**config.mk**
```make
export PLATFORM = asap7
export DESIGN_NAME = mem_access_ctrl_flat
export DESIGN_NICKNAME = d
export VERILOG_FILES = /design/src/rtl/mem_access_ctrl_pkg.sv /design/src/rtl/mem_access_ctrl_if.sv /design/src/rtl/dff.sv /design/src/rtl/dff_16bit.sv /design/src/rtl/dff_4bit.sv /design/src/rtl/mem_access_ctrl_memwb.sv /design/src/rtl/mem_access_ctrl.sv /design/src/flat_wrapper.sv
export SDC_FILE = /design/constraint.sdc
export NUM_CORES = 1
export LEC_CHECK = 0
export BUFFER_PORTS_ARGS = -buffer_cell BUFx2_ASAP7_75t_R
export CAP_MARGIN = 20
export CELL_PAD_IN_SITES_DETAIL_PLACEMENT = 1
export CELL_PAD_IN_SITES_GLOBAL_PLACEMENT = 1
export CORE_MARGIN = 0.5
export CORE_UTILIZATION = 30
export CORNER = WC
export DETAILED_ROUTE_END_ITERATION = 10
export PLACE_DENSITY_LB_ADDON = 0.1
export SLEW_MARGIN = 20
export SYNTH_ARGS = -nofsm -noshare
export SYNTH_HDL_FRONTEND = slang
export SYNTH_SLANG_ARGS = --single-unit
```
**constraint.sdc**
```tcl
# times in ps, capacitances in fF
create_clock -name clk -period 350 [get_ports clk]
set_input_delay 35 -clock clk [delete_from_list [all_inputs] [get_ports clk]]
set_output_delay 35 -clock clk [all_outputs]
set_load 0.5 [all_outputs]
```
**src/rtl/mem_access_ctrl_pkg.sv**
```systemverilog
// rtl/mem_access_ctrl_pkg.sv - shared state encoding and MEM/WB bubble constants
package mem_access_ctrl_pkg;

    typedef enum logic [1:0] {
        IDLE     = 2'b00,
        ACCESS   = 2'b01,
        COMPLETE = 2'b10
    } state_t;

    typedef struct packed {
        logic        write_reg;
        logic        hlt;
        logic [3:0]  dst_reg;
        logic [15:0] dst_data;
    } memwb_t;

    localparam logic        BUBBLE_WRITEREG = 1'b0;
    localparam logic        BUBBLE_HLT      = 1'b0;
    localparam logic [3:0]  BUBBLE_DSTREG   = 4'h0;
    localparam logic [15:0] BUBBLE_DSTDATA  = 16'h0000;

    localparam memwb_t BUBBLE = '{
        write_reg: BUBBLE_WRITEREG,
        hlt:       BUBBLE_HLT,
        dst_reg:   BUBBLE_DSTREG,
        dst_data:  BUBBLE_DSTDATA
    };

endpackage

```
**src/rtl/mem_access_ctrl_if.sv**
```systemverilog
// rtl/mem_access_ctrl_if.sv - data-memory req/ack handshake bundle
interface mem_access_ctrl_if;
    logic        mem_req;
    logic        mem_wr;
    logic [15:0] mem_addr;
    logic [15:0] mem_wdata;
    logic [15:0] mem_rdata;
    logic        mem_ack;

    modport master (
        output mem_req, mem_wr, mem_addr, mem_wdata,
        input  mem_rdata, mem_ack
    );

    modport slave (
        input  mem_req, mem_wr, mem_addr, mem_wdata,
        output mem_rdata, mem_ack
    );
endinterface

```
**src/rtl/dff.sv**
```systemverilog
// rtl/dff.sv - 1-bit register cell with write enable, async active-low reset
module dff (
    output logic q,
    input  logic d,
    input  logic wen,
    input  logic clk,
    input  logic rst
);
    always_ff @(posedge clk or negedge rst) begin
        if (!rst)     q <= 1'b0;
        else if (wen) q <= d;
    end
endmodule

```
**src/rtl/dff_16bit.sv**
```systemverilog
// rtl/dff_16bit.sv - 16-bit register cell with write enable, async active-low reset
module dff_16bit (
    output logic [15:0] q,
    input  logic [15:0] d,
    input  logic        wen,
    input  logic        clk,
    input  logic        rst
);
    always_ff @(posedge clk or negedge rst) begin
        if (!rst)     q <= 16'h0000;
        else if (wen) q <= d;
    end
endmodule

```
**src/rtl/dff_4bit.sv**
```systemverilog
// rtl/dff_4bit.sv - 4-bit register cell with write enable, async active-low reset
module dff_4bit (
    output logic [3:0] q,
    input  logic [3:0] d,
    input  logic       wen,
    input  logic       clk,
    input  logic       rst
);
    always_ff @(posedge clk or negedge rst) begin
        if (!rst)     q <= 4'h0;
        else if (wen) q <= d;
    end
endmodule

```
**src/rtl/mem_access_ctrl_memwb.sv**
```systemverilog
// rtl/mem_access_ctrl_memwb.sv - MEM/WB register bank, loads every cycle
module memwb
    import mem_access_ctrl_pkg::*;
(
    input  logic        clk,
    input  logic        rst,
    input  memwb_t      d,
    output logic        wb_WriteReg,
    output logic        wb_hlt,
    output logic [3:0]  wb_DstReg,
    output logic [15:0] wb_DstData
);
    dff       u_write_reg (.q(wb_WriteReg), .d(d.write_reg), .wen(1'b1), .clk(clk), .rst(rst));
    dff       u_hlt       (.q(wb_hlt),      .d(d.hlt),       .wen(1'b1), .clk(clk), .rst(rst));
    dff_4bit  u_dst_reg   (.q(wb_DstReg),   .d(d.dst_reg),   .wen(1'b1), .clk(clk), .rst(rst));
    dff_16bit u_dst_data  (.q(wb_DstData),  .d(d.dst_data),  .wen(1'b1), .clk(clk), .rst(rst));
endmodule

```
**src/rtl/mem_access_ctrl.sv**
```systemverilog
// rtl/mem_access_ctrl.sv - MEM stage: variable-latency data-memory access with pipeline stall
module mem_access_ctrl
    import mem_access_ctrl_pkg::*;
#(
    parameter int TIMEOUT = 16,
    parameter int CNT_W   = 5
) (
    input  logic               clk,
    input  logic               rst,
    input  logic               q_Data_Mem_en,
    input  logic               q_Data_Mem_wr,
    input  logic               q_from_mem,
    input  logic               q_WriteReg,
    input  logic               q_hlt,
    input  logic [3:0]         q_DstReg,
    input  logic [15:0]        q_Data_Mem_Addr,
    input  logic [15:0]        q_Data_Mem_In,
    input  logic [15:0]        q_DstData,
    mem_access_ctrl_if.master  mem,
    output logic               stall,
    output logic               mem_err,
    output logic               wb_WriteReg,
    output logic               wb_hlt,
    output logic [3:0]         wb_DstReg,
    output logic [15:0]        wb_DstData
);

    state_t             state;
    state_t             state_next;
    logic [CNT_W-1:0]   cnt;
    logic [15:0]        cap_data;
    logic               abort;
    logic               cnt_last;
    memwb_t             wb_d;

    assign cnt_last       = (cnt == CNT_W'(TIMEOUT - 1));
    assign mem.mem_wr     = q_Data_Mem_wr;
    assign mem.mem_addr   = q_Data_Mem_Addr;
    assign mem.mem_wdata  = q_Data_Mem_In;

    always_ff @(posedge clk or negedge rst) begin
        if (!rst) begin
            state    <= IDLE;
            cnt      <= '0;
            cap_data <= 16'h0000;
            abort    <= 1'b0;
            mem_err  <= 1'b0;
        end else begin
            state <= state_next;
            case (state)
                IDLE: cnt <= '0;
                ACCESS: begin
                    // An ack on the final allowed cycle still counts as a normal completion.
                    if (mem.mem_ack) begin
                        cap_data <= mem.mem_rdata;
                    end else if (cnt_last) begin
                        cap_data <= 16'h0000;
                        abort    <= 1'b1;
                        mem_err  <= 1'b1;
                    end else begin
                        cnt <= cnt + CNT_W'(1);
                    end
                end
                COMPLETE: abort <= 1'b0;
                default: ;
            endcase
        end
    end

    always_comb begin
        state_next   = state;
        stall        = 1'b0;
        mem.mem_req  = 1'b0;
        wb_d         = BUBBLE;
        case (state)
            IDLE: begin
                if (q_Data_Mem_en) begin
                    stall      = 1'b1;
                    state_next = ACCESS;
                end else begin
                    wb_d = '{write_reg: q_WriteReg, hlt: q_hlt,
                             dst_reg: q_DstReg, dst_data: q_DstData};
                end
            end
            ACCESS: begin
                stall       = 1'b1;
                mem.mem_req = 1'b1;
                if (mem.mem_ack || cnt_last) state_next = COMPLETE;
            end
            COMPLETE: begin
                wb_d = '{write_reg: q_WriteReg & ~abort, hlt: q_hlt,
                         dst_reg: q_DstReg,
                         dst_data: q_from_mem ? cap_data : q_DstData};
                state_next = IDLE;
            end
            default: state_next = IDLE;
        endcase
    end

    memwb u_memwb (
        .clk         (clk),
        .rst         (rst),
        .d           (wb_d),
        .wb_WriteReg (wb_WriteReg),
        .wb_hlt      (wb_hlt),
        .wb_DstReg   (wb_DstReg),
        .wb_DstData  (wb_DstData)
    );

endmodule

```
**src/flat_wrapper.sv**
```systemverilog
// flat-port wrapper written by rule: the top's interface ports become plain ports
module mem_access_ctrl_flat import mem_access_ctrl_pkg::*;
#(
    parameter int TIMEOUT = 16,
    parameter int CNT_W   = 5
)
  (clk, rst, q_Data_Mem_en, q_Data_Mem_wr, q_from_mem, q_WriteReg, q_hlt, q_DstReg, q_Data_Mem_Addr, q_Data_Mem_In, q_DstData, stall, mem_err, wb_WriteReg, wb_hlt, wb_DstReg, wb_DstData, mem_mem_req, mem_mem_wr, mem_mem_addr, mem_mem_wdata, mem_mem_rdata, mem_mem_ack);
  mem_access_ctrl_if mem_i ();
  input  logic clk;
  input  logic rst;
  input  logic q_Data_Mem_en;
  input  logic q_Data_Mem_wr;
  input  logic q_from_mem;
  input  logic q_WriteReg;
  input  logic q_hlt;
  input  logic [3:0] q_DstReg;
  input  logic [15:0] q_Data_Mem_Addr;
  input  logic [15:0] q_Data_Mem_In;
  input  logic [15:0] q_DstData;
  output logic stall;
  output logic mem_err;
  output logic wb_WriteReg;
  output logic wb_hlt;
  output logic [3:0] wb_DstReg;
  output logic [15:0] wb_DstData;
  output wire logic [$bits(mem_i.mem_req)-1:0] mem_mem_req;
  output wire logic [$bits(mem_i.mem_wr)-1:0] mem_mem_wr;
  output wire logic [$bits(mem_i.mem_addr)-1:0] mem_mem_addr;
  output wire logic [$bits(mem_i.mem_wdata)-1:0] mem_mem_wdata;
  input wire logic [$bits(mem_i.mem_rdata)-1:0] mem_mem_rdata;
  input wire logic [$bits(mem_i.mem_ack)-1:0] mem_mem_ack;
  assign mem_mem_req = mem_i.mem_req;
  assign mem_mem_wr = mem_i.mem_wr;
  assign mem_mem_addr = mem_i.mem_addr;
  assign mem_mem_wdata = mem_i.mem_wdata;
  assign mem_i.mem_rdata = mem_mem_rdata;
  assign mem_i.mem_ack = mem_mem_ack;
  mem_access_ctrl #(.TIMEOUT(TIMEOUT), .CNT_W(CNT_W)) u_core (.clk(clk), .rst(rst), .q_Data_Mem_en(q_Data_Mem_en), .q_Data_Mem_wr(q_Data_Mem_wr), .q_from_mem(q_from_mem), .q_WriteReg(q_WriteReg), .q_hlt(q_hlt), .q_DstReg(q_DstReg), .q_Data_Mem_Addr(q_Data_Mem_Addr), .q_Data_Mem_In(q_Data_Mem_In), .q_DstData(q_DstData), .mem(mem_i), .stall(stall), .mem_err(mem_err), .wb_WriteReg(wb_WriteReg), .wb_hlt(wb_hlt), .wb_DstReg(wb_DstReg), .wb_DstData(wb_DstData));
endmodule
```
==> results of run 1 <==
[metal layers]
| layer | track usage, % | up-vias | part of all wire, % |
|---|---|---|---|
| M2 | 13.2 | 1304 | 36 |
| M6 | 0.367 | 0 | 0.30 |
| M4 | 1.82 | 83 | 7.0 |
| M5 | 2.08 | 12 | 4.9 |
| M7 | 0 | - | 0 |
| M3 | 14.1 | 116 | 51 |
| M1 | - | 957 | - |
[registers in the layout (all words and copies together) (netlist names)]
name                          flops
u_core.cap_data                  16
u_core.u_memwb.u_dst_data.q      16
u_core.cnt                        5
u_core.u_memwb.u_dst_reg.q        4
u_core.state                      2
u_core.abort                      1
u_core.mem_err                    1
u_core.u_memwb.u_hlt.q            1
u_core.u_memwb.u_write_reg.q      1
[cells in the final DEF, fill, tap and decap left out, types with 2 or more instances in the layout]
cell type / synthesis / layout
AND2x2: 5 / 5
AND3x1: 3 / 2
AO21x1: 3 / 3
AO22x1: 16 / 16
AO32x1: 17 / 17
BUFx2: 47 / 166
BUFx3: 9 / 5
BUFx6f: 2 / 4
DFFASRHQNx1: 47 / 47
INVx1: 48 / 45
INVx2: 0 / 2
INVx3: 0 / 2
NOR2x1: 6 / 6
OA21x2: 5 / 5
OAI21x1: 2 / 2
OR3x1: 2 / 2
OR4x1: 2 / 2
OR5x1: 2 / 2
TIEHIx1: 1 / 47
[through the flow]
step / util, % / power (mW) / instance area [µm²]
3_3_place_gp: 35.9 / 0.275 / 38.0
2_1_floorplan: - / 0.275 / 34.4
6_report: 42.8 / 0.344 / 45.3
3_5_place_dp: 35.9 / 0.276 / 38.0
5_1_grt: 42.8 / 0.361 / 45.3
4_1_cts: 41.8 / 0.343 / 44.2
[logic make-up after synthesis]
kind of cell / Yosys count
other: 1
and+or+nand+nor: 21
AOI/OAI and AO/OA: 48
buffers and inverters: 107
DFF: 47
[report_power, final]
group          leakage (nW)  total (mW)  internal, mW  switching [mW]
Combinational           306       0.131        0.0695          0.0609
Clock                  6.72      0.0524        0.0147          0.0377
Sequential              101       0.161         0.151          0.0104
Total                   414       0.344         0.235           0.109
[layout make-up]
type | count | area, µm²
sequential | 47 | 17.8
tap | 76 | 2.22
inverter | 48 | 2.16
clock inverter | 1 | 0.0729
fill | 735 | 60.5
timing repair buffer | 169 | 12.7
multi-input combinational | 69 | 7.84
tie | 47 | 2.06
clock buffer | 6 | 0.437
[what timing repair did]
action	4_1_cts	5_1_grt
setup buffers	5	3
endpoints found under the setup margin	2	19
hold buffers	71	7
pin swaps	0	0
gates cloned	0	1
resized for setup	6	8
endpoints found under the hold margin	58	7
[tightest hold or removal path, delay by kind of cell]
kind,cells,cell delay [ps]
AO/OA/AOI/OAI,1,35
buffers and inverters,2,50
[worst max-delay path by stage]
stage	from	endpoint	slack (ps)
2_1_floorplan	u_core.cnt[1]	u_core.cap_data[10]	-37
3_3_place_gp	u_core.state[0]	u_core.cap_data[13]	22
3_5_place_dp	u_core.state[0]	u_core.cap_data[13]	23
5_1_grt	u_core.state[0]	stall	-11
4_1_cts	u_core.state[1]	stall	-5
6_report	u_core.state[0]	stall	5
==> results.toml, run 1 <==
[worst_hold_path]
hold_depth = 3
hp-start = "mem_mem_rdata[0]"
min_to = "u_core.cap_data[0]"
min_path_type = "in -> reg"

[sta]
grt_setup_unrepaired = "true"
setup_tns_ps = 0
worst_slew_pin_slew_ps = 130
max_freq_mhz = 2900
period_share_pct = 98.5
finalSetupViolations = 0
hold_violations = 0
fin_worst_skew_ps = 8.30
holdWs_ps = 4.28
slew_headroom_pct = 59.4
layout_setup_ws_ps = 5.36
period_needed_ps = 345
drv_slew = 0

[floorplan]
core_um2 = 106
die_w_um = 11.4
ios = 134
rows = 38
dieHeight_um = 11.4
die_area_um2 = 129
start_util_pct = 30.5

[layout]
drive_gt1_share_pct = 49.9
fin_cells = 463
nets = 463
antenna_cells = 0
area_growth_pct = 40.4

[cts]
clk_pin_slew_ps = 63
clockBufferDepth = 2
clockRootBuffer = "BUFx2"
cts_sinks = 47
cts_made_buffers = 5
clk_latency_ps = 82
cts_tree = "built"
h-tree-depth = 2

[placement]
place_inst = 369
dp_slack_ps = 23.3
dp.final_hpwl_um = 456
port_buffers = 67
place.gp.congestion = 0.494

[drt]
wl_m3_um = 342
drtAntennaViolNets = 0
wl_m4_um = 47
post_drt_wl_per_cell_um = 1.44
via_count = 2472
dr.first_iter.drc_count = 72
via_per_inst = 5.34
drc_errors = 0
firstDrtPassIters = 4
wl_m2_um = 242
routed_wl_um = 668

[worst_setup_path]
critPathKind = "reg -> out"
slowest_stage = "DFFASRHQNx1"
start_kind = "flop"
cp_common_cell = "BUFx3"
cp.depth = 4
worst_ep_required_time_ps = 315
crit_path_end_kind = "output port"
critPathMaxStageDelay_ps = 111
reg2reg_depth = 5
critical_path_peak_fanout = 4
r2r_start = "u_core.state[1]"
crit_chain = "INVx2 > BUFx3 > OA21x2 > BUFx3"
worstPathArrival_ps = 310
cpLargestDelayFamily = "flip-flops"
r2r_end = "u_core.u_memwb.u_dst_data.q[13]"
path_buf_inv = 3
r2r_slack_ps = 17

[logic_synthesis]
synthTopCellsByCount = "INVx1 (48), BUFx2 (47), DFFASRHQNx1 (47)"
netlist_top_cells_area = "DFFASRHQNx1 (55%), BUFx2 (11%), AO22x1 (6.5%), INVx1 (6.5%), AO32x1 (6.1%)"
synthArstFlopShare_pct = 100
synth_comb_area_leader = "buffers and inverters"
synth_area_um2 = 32.3
seq_area_frac_synth_pct = 55.2
synth.ff_latch_count = 47
synthAdderAreaFrac_pct = 0
avgSynthCellArea_um2 = 0.144
synth-compound-area-share_pct = 17.8
synth_xor_area_share_pct = 0
synth_top_area_share_pct = 55.2
ys.flop_type = "DFFASRHQNx1"
synthCells = 224
synth_cell_types = 24
synth_most_common_cell = "INVx1"
synth_simple_gate_area_share_pct = 5.97
yosysTopAreaCell = "DFFASRHQNx1"
synth_warnings = 1

[pwr]
worst_ir_drop_vdd_uv = 1990
leakagePower_nw = 414
p_per_area_nw_per_um2 = 7600

[global_route]
grt_overflow = 0
grt_pass1_wl_mm = 1.05
grt_usage_pct = 6.48
grt_max_degree = 29
grt_pass1_vias = 2456

[run_status]
outcome = "finished clean"

[flow_run]
max-cap-violations = 0
Note: power is estimated with default switching activity, not from simulation.
==> run 2, diff against run 1 <==
- CORE_UTILIZATION: 30 -> 38
- clock period: 350 -> 400 ps (I/O delays scaled with it)
==> results.toml, run 2 (same netlist as run 1, synthesis figures left out) <==
[worst_setup_path]
start_kind = "flop"
worst_ep_required_time_ps = 360
crit_chain = "INVx1 > NAND2x1 > INVx2 > BUFx2"
cpLargestDelayFamily = "buffers and inverters"
critPathMaxStageDelay_ps = 108
slowest_stage = "DFFASRHQNx1"
crit_path_end_kind = "output port"
critical_path_peak_fanout = 6
path_buf_inv = 3
critPathKind = "reg -> out"
worstPathArrival_ps = 335

[floorplan]
ios = 134
start_util_pct = 39.7
dieHeight_um = 10.2
die_w_um = 10.2
core_um2 = 81.3
rows = 33
die_area_um2 = 104

[layout]
antenna_cells = 0
area_growth_pct = 35.8
layout_commonest_cell = "BUFx2"
nets = 451
reg.largest.list = "u_core.cap_data x16, u_core.u_memwb.u_dst_data.q x16, u_core.cnt x5"
fill_cells = 622
final_cell_mix = "BUFx2 (160), INVx1 (47), DFFASRHQNx1 (47), TIEHIx1 (47), AO32x1 (17)"
drive_gt1_share_pct = 47.3

[cts]
clk_latency_ps = 85
clk_pin_slew_ps = 68
clockBufferDepth = 2
cts_made_buffers = 5
cts_sinks = 47
clockRootBuffer = "BUFx2"
h-tree-depth = 2
cts_tree = "built"

[sta]
fin_worst_skew_ps = 9.37
hold_violations = 0
slew_headroom_pct = 44.5
period_needed_ps = 375
max_freq_mhz = 2670
finalSetupViolations = 0
worst_slew_pin_slew_ps = 178
setup_tns_ps = 0
drv_slew = 0
period_share_pct = 93.8
grt_setup_unrepaired = "false"

[global_route]
grt_pass1_vias = 2411
grt_usage_pct = 7.74
grt_pass1_wl_um = 999
grt_max_degree = 38
grt_overflow = 0

[placement]
port_buffers = 67
dp.final_hpwl_um = 423
place.gp.congestion = 0.499

[drt]
post_drt_wl_per_cell_um = 1.45
routed_wl_um = 639
drc_errors = 0
via_count = 2421
drtAntennaViolNets = 0
dr.first_iter.drc_count = 25
firstDrtPassIters = 4
via_per_inst = 5.48

[pwr]
total_power_mw = 0.303
leakagePower_nw = 384
worst_ir_drop_vdd_uv = 1610
p_per_area_nw_per_um2 = 6920

[flow_run]
max-cap-violations = 0

[run_status]
outcome = "finished clean"

[worst_hold_path]
min_path_type = "in -> reg"
[run 2: cell count changes in the layout (fill, tap and decap cells not counted), sizes merged]
cell  before  now
BUF      175  163
INV       49   50
[run 2: final cells by class]
type                       instances  area (µm²)  share of cell area (%)
inverter                          48        2.11                    4.83
multi-input combinational         69        7.67                    17.5
timing repair buffer             157        11.5                    26.2
clock buffer                       6       0.569                    1.30
clock inverter                     2       0.175                   0.399
tie                               47        2.06                    4.69
sequential                        47        17.8                    40.7
tap                               66        1.92                    4.39
[run 2: worst min-delay path, stage by stage]
cell and delay [ps]:
BUFx2 23, BUFx2 32, AO32x1 35
[run 2: final timing paths]
kind / end / slack, ps / depth (start not counted) / from
max reg2reg: u_core.u_memwb.u_dst_data.q[14] / 43 / 4 / u_core.state[1]
max in group asynchronous: u_core.u_memwb.u_dst_reg.q[3] / 301 / 4 / rst
min: u_core.state[0] / 9 / 3 / q_Data_Mem_en
min reg2reg: u_core.mem_err / 80 / 1 / u_core.mem_err
min in group asynchronous: u_core.cap_data[14] / 14 / 4 / rst
max: mem_mem_req / 25 / 4 / u_core.state[0]
[run 2: stage by stage]
| step | cells | cell area (µm²) | setup WS [ps] | hold slack, ps | utilization, % |
|---|---|---|---|---|---|
| 6_report | 442 | 43.8 | 25.0 | 9.10 | 53.9 |
| 5_1_grt | 442 | 43.8 | 8.75 | 4.66 | 53.9 |
| 4_1_cts | 431 | 43.0 | 19.2 | 0.159 | 52.9 |
| 3_5_place_dp | 353 | 37.1 | 45.7 | 49.5 | 45.7 |
| 3_3_place_gp | 353 | 37.1 | 51.9 | 49.1 | 45.7 |
| 2_1_floorplan | 270 | 34.3 | 11.9 | 11.8 | - |
[run 2: where the power goes]
group | total (mW) | switching, mW | leakage, nW | internal, mW
clock network | 0.0568 | 0.0360 | 11.8 | 0.0207
registers | 0.141 | 0.00888 | 101 | 0.132
logic | 0.105 | 0.0507 | 271 | 0.0544
total | 0.303 | 0.0956 | 384 | 0.207
[run 2: per-layer routing]
metal | vias up | track usage [%] | routed length [µm]
M1 | 934 | - | -
M2 | 1267 | 14.4 | 203
M3 | 135 | 17.8 | 344
M4 | 81 | 2.57 | 58
M5 | 4 | 2.58 | 33
M6 | 0 | 0.133 | 0
M7 | - | 0 | 0
[run 2: what timing repair did]
action / 4_1_cts / 5_1_grt
resized for setup: 1 / 0
setup buffers: 2 / 0
endpoints found under the setup margin: 1 / 0
endpoints found under the hold margin: 49 / 11
hold buffers: 68 / 11
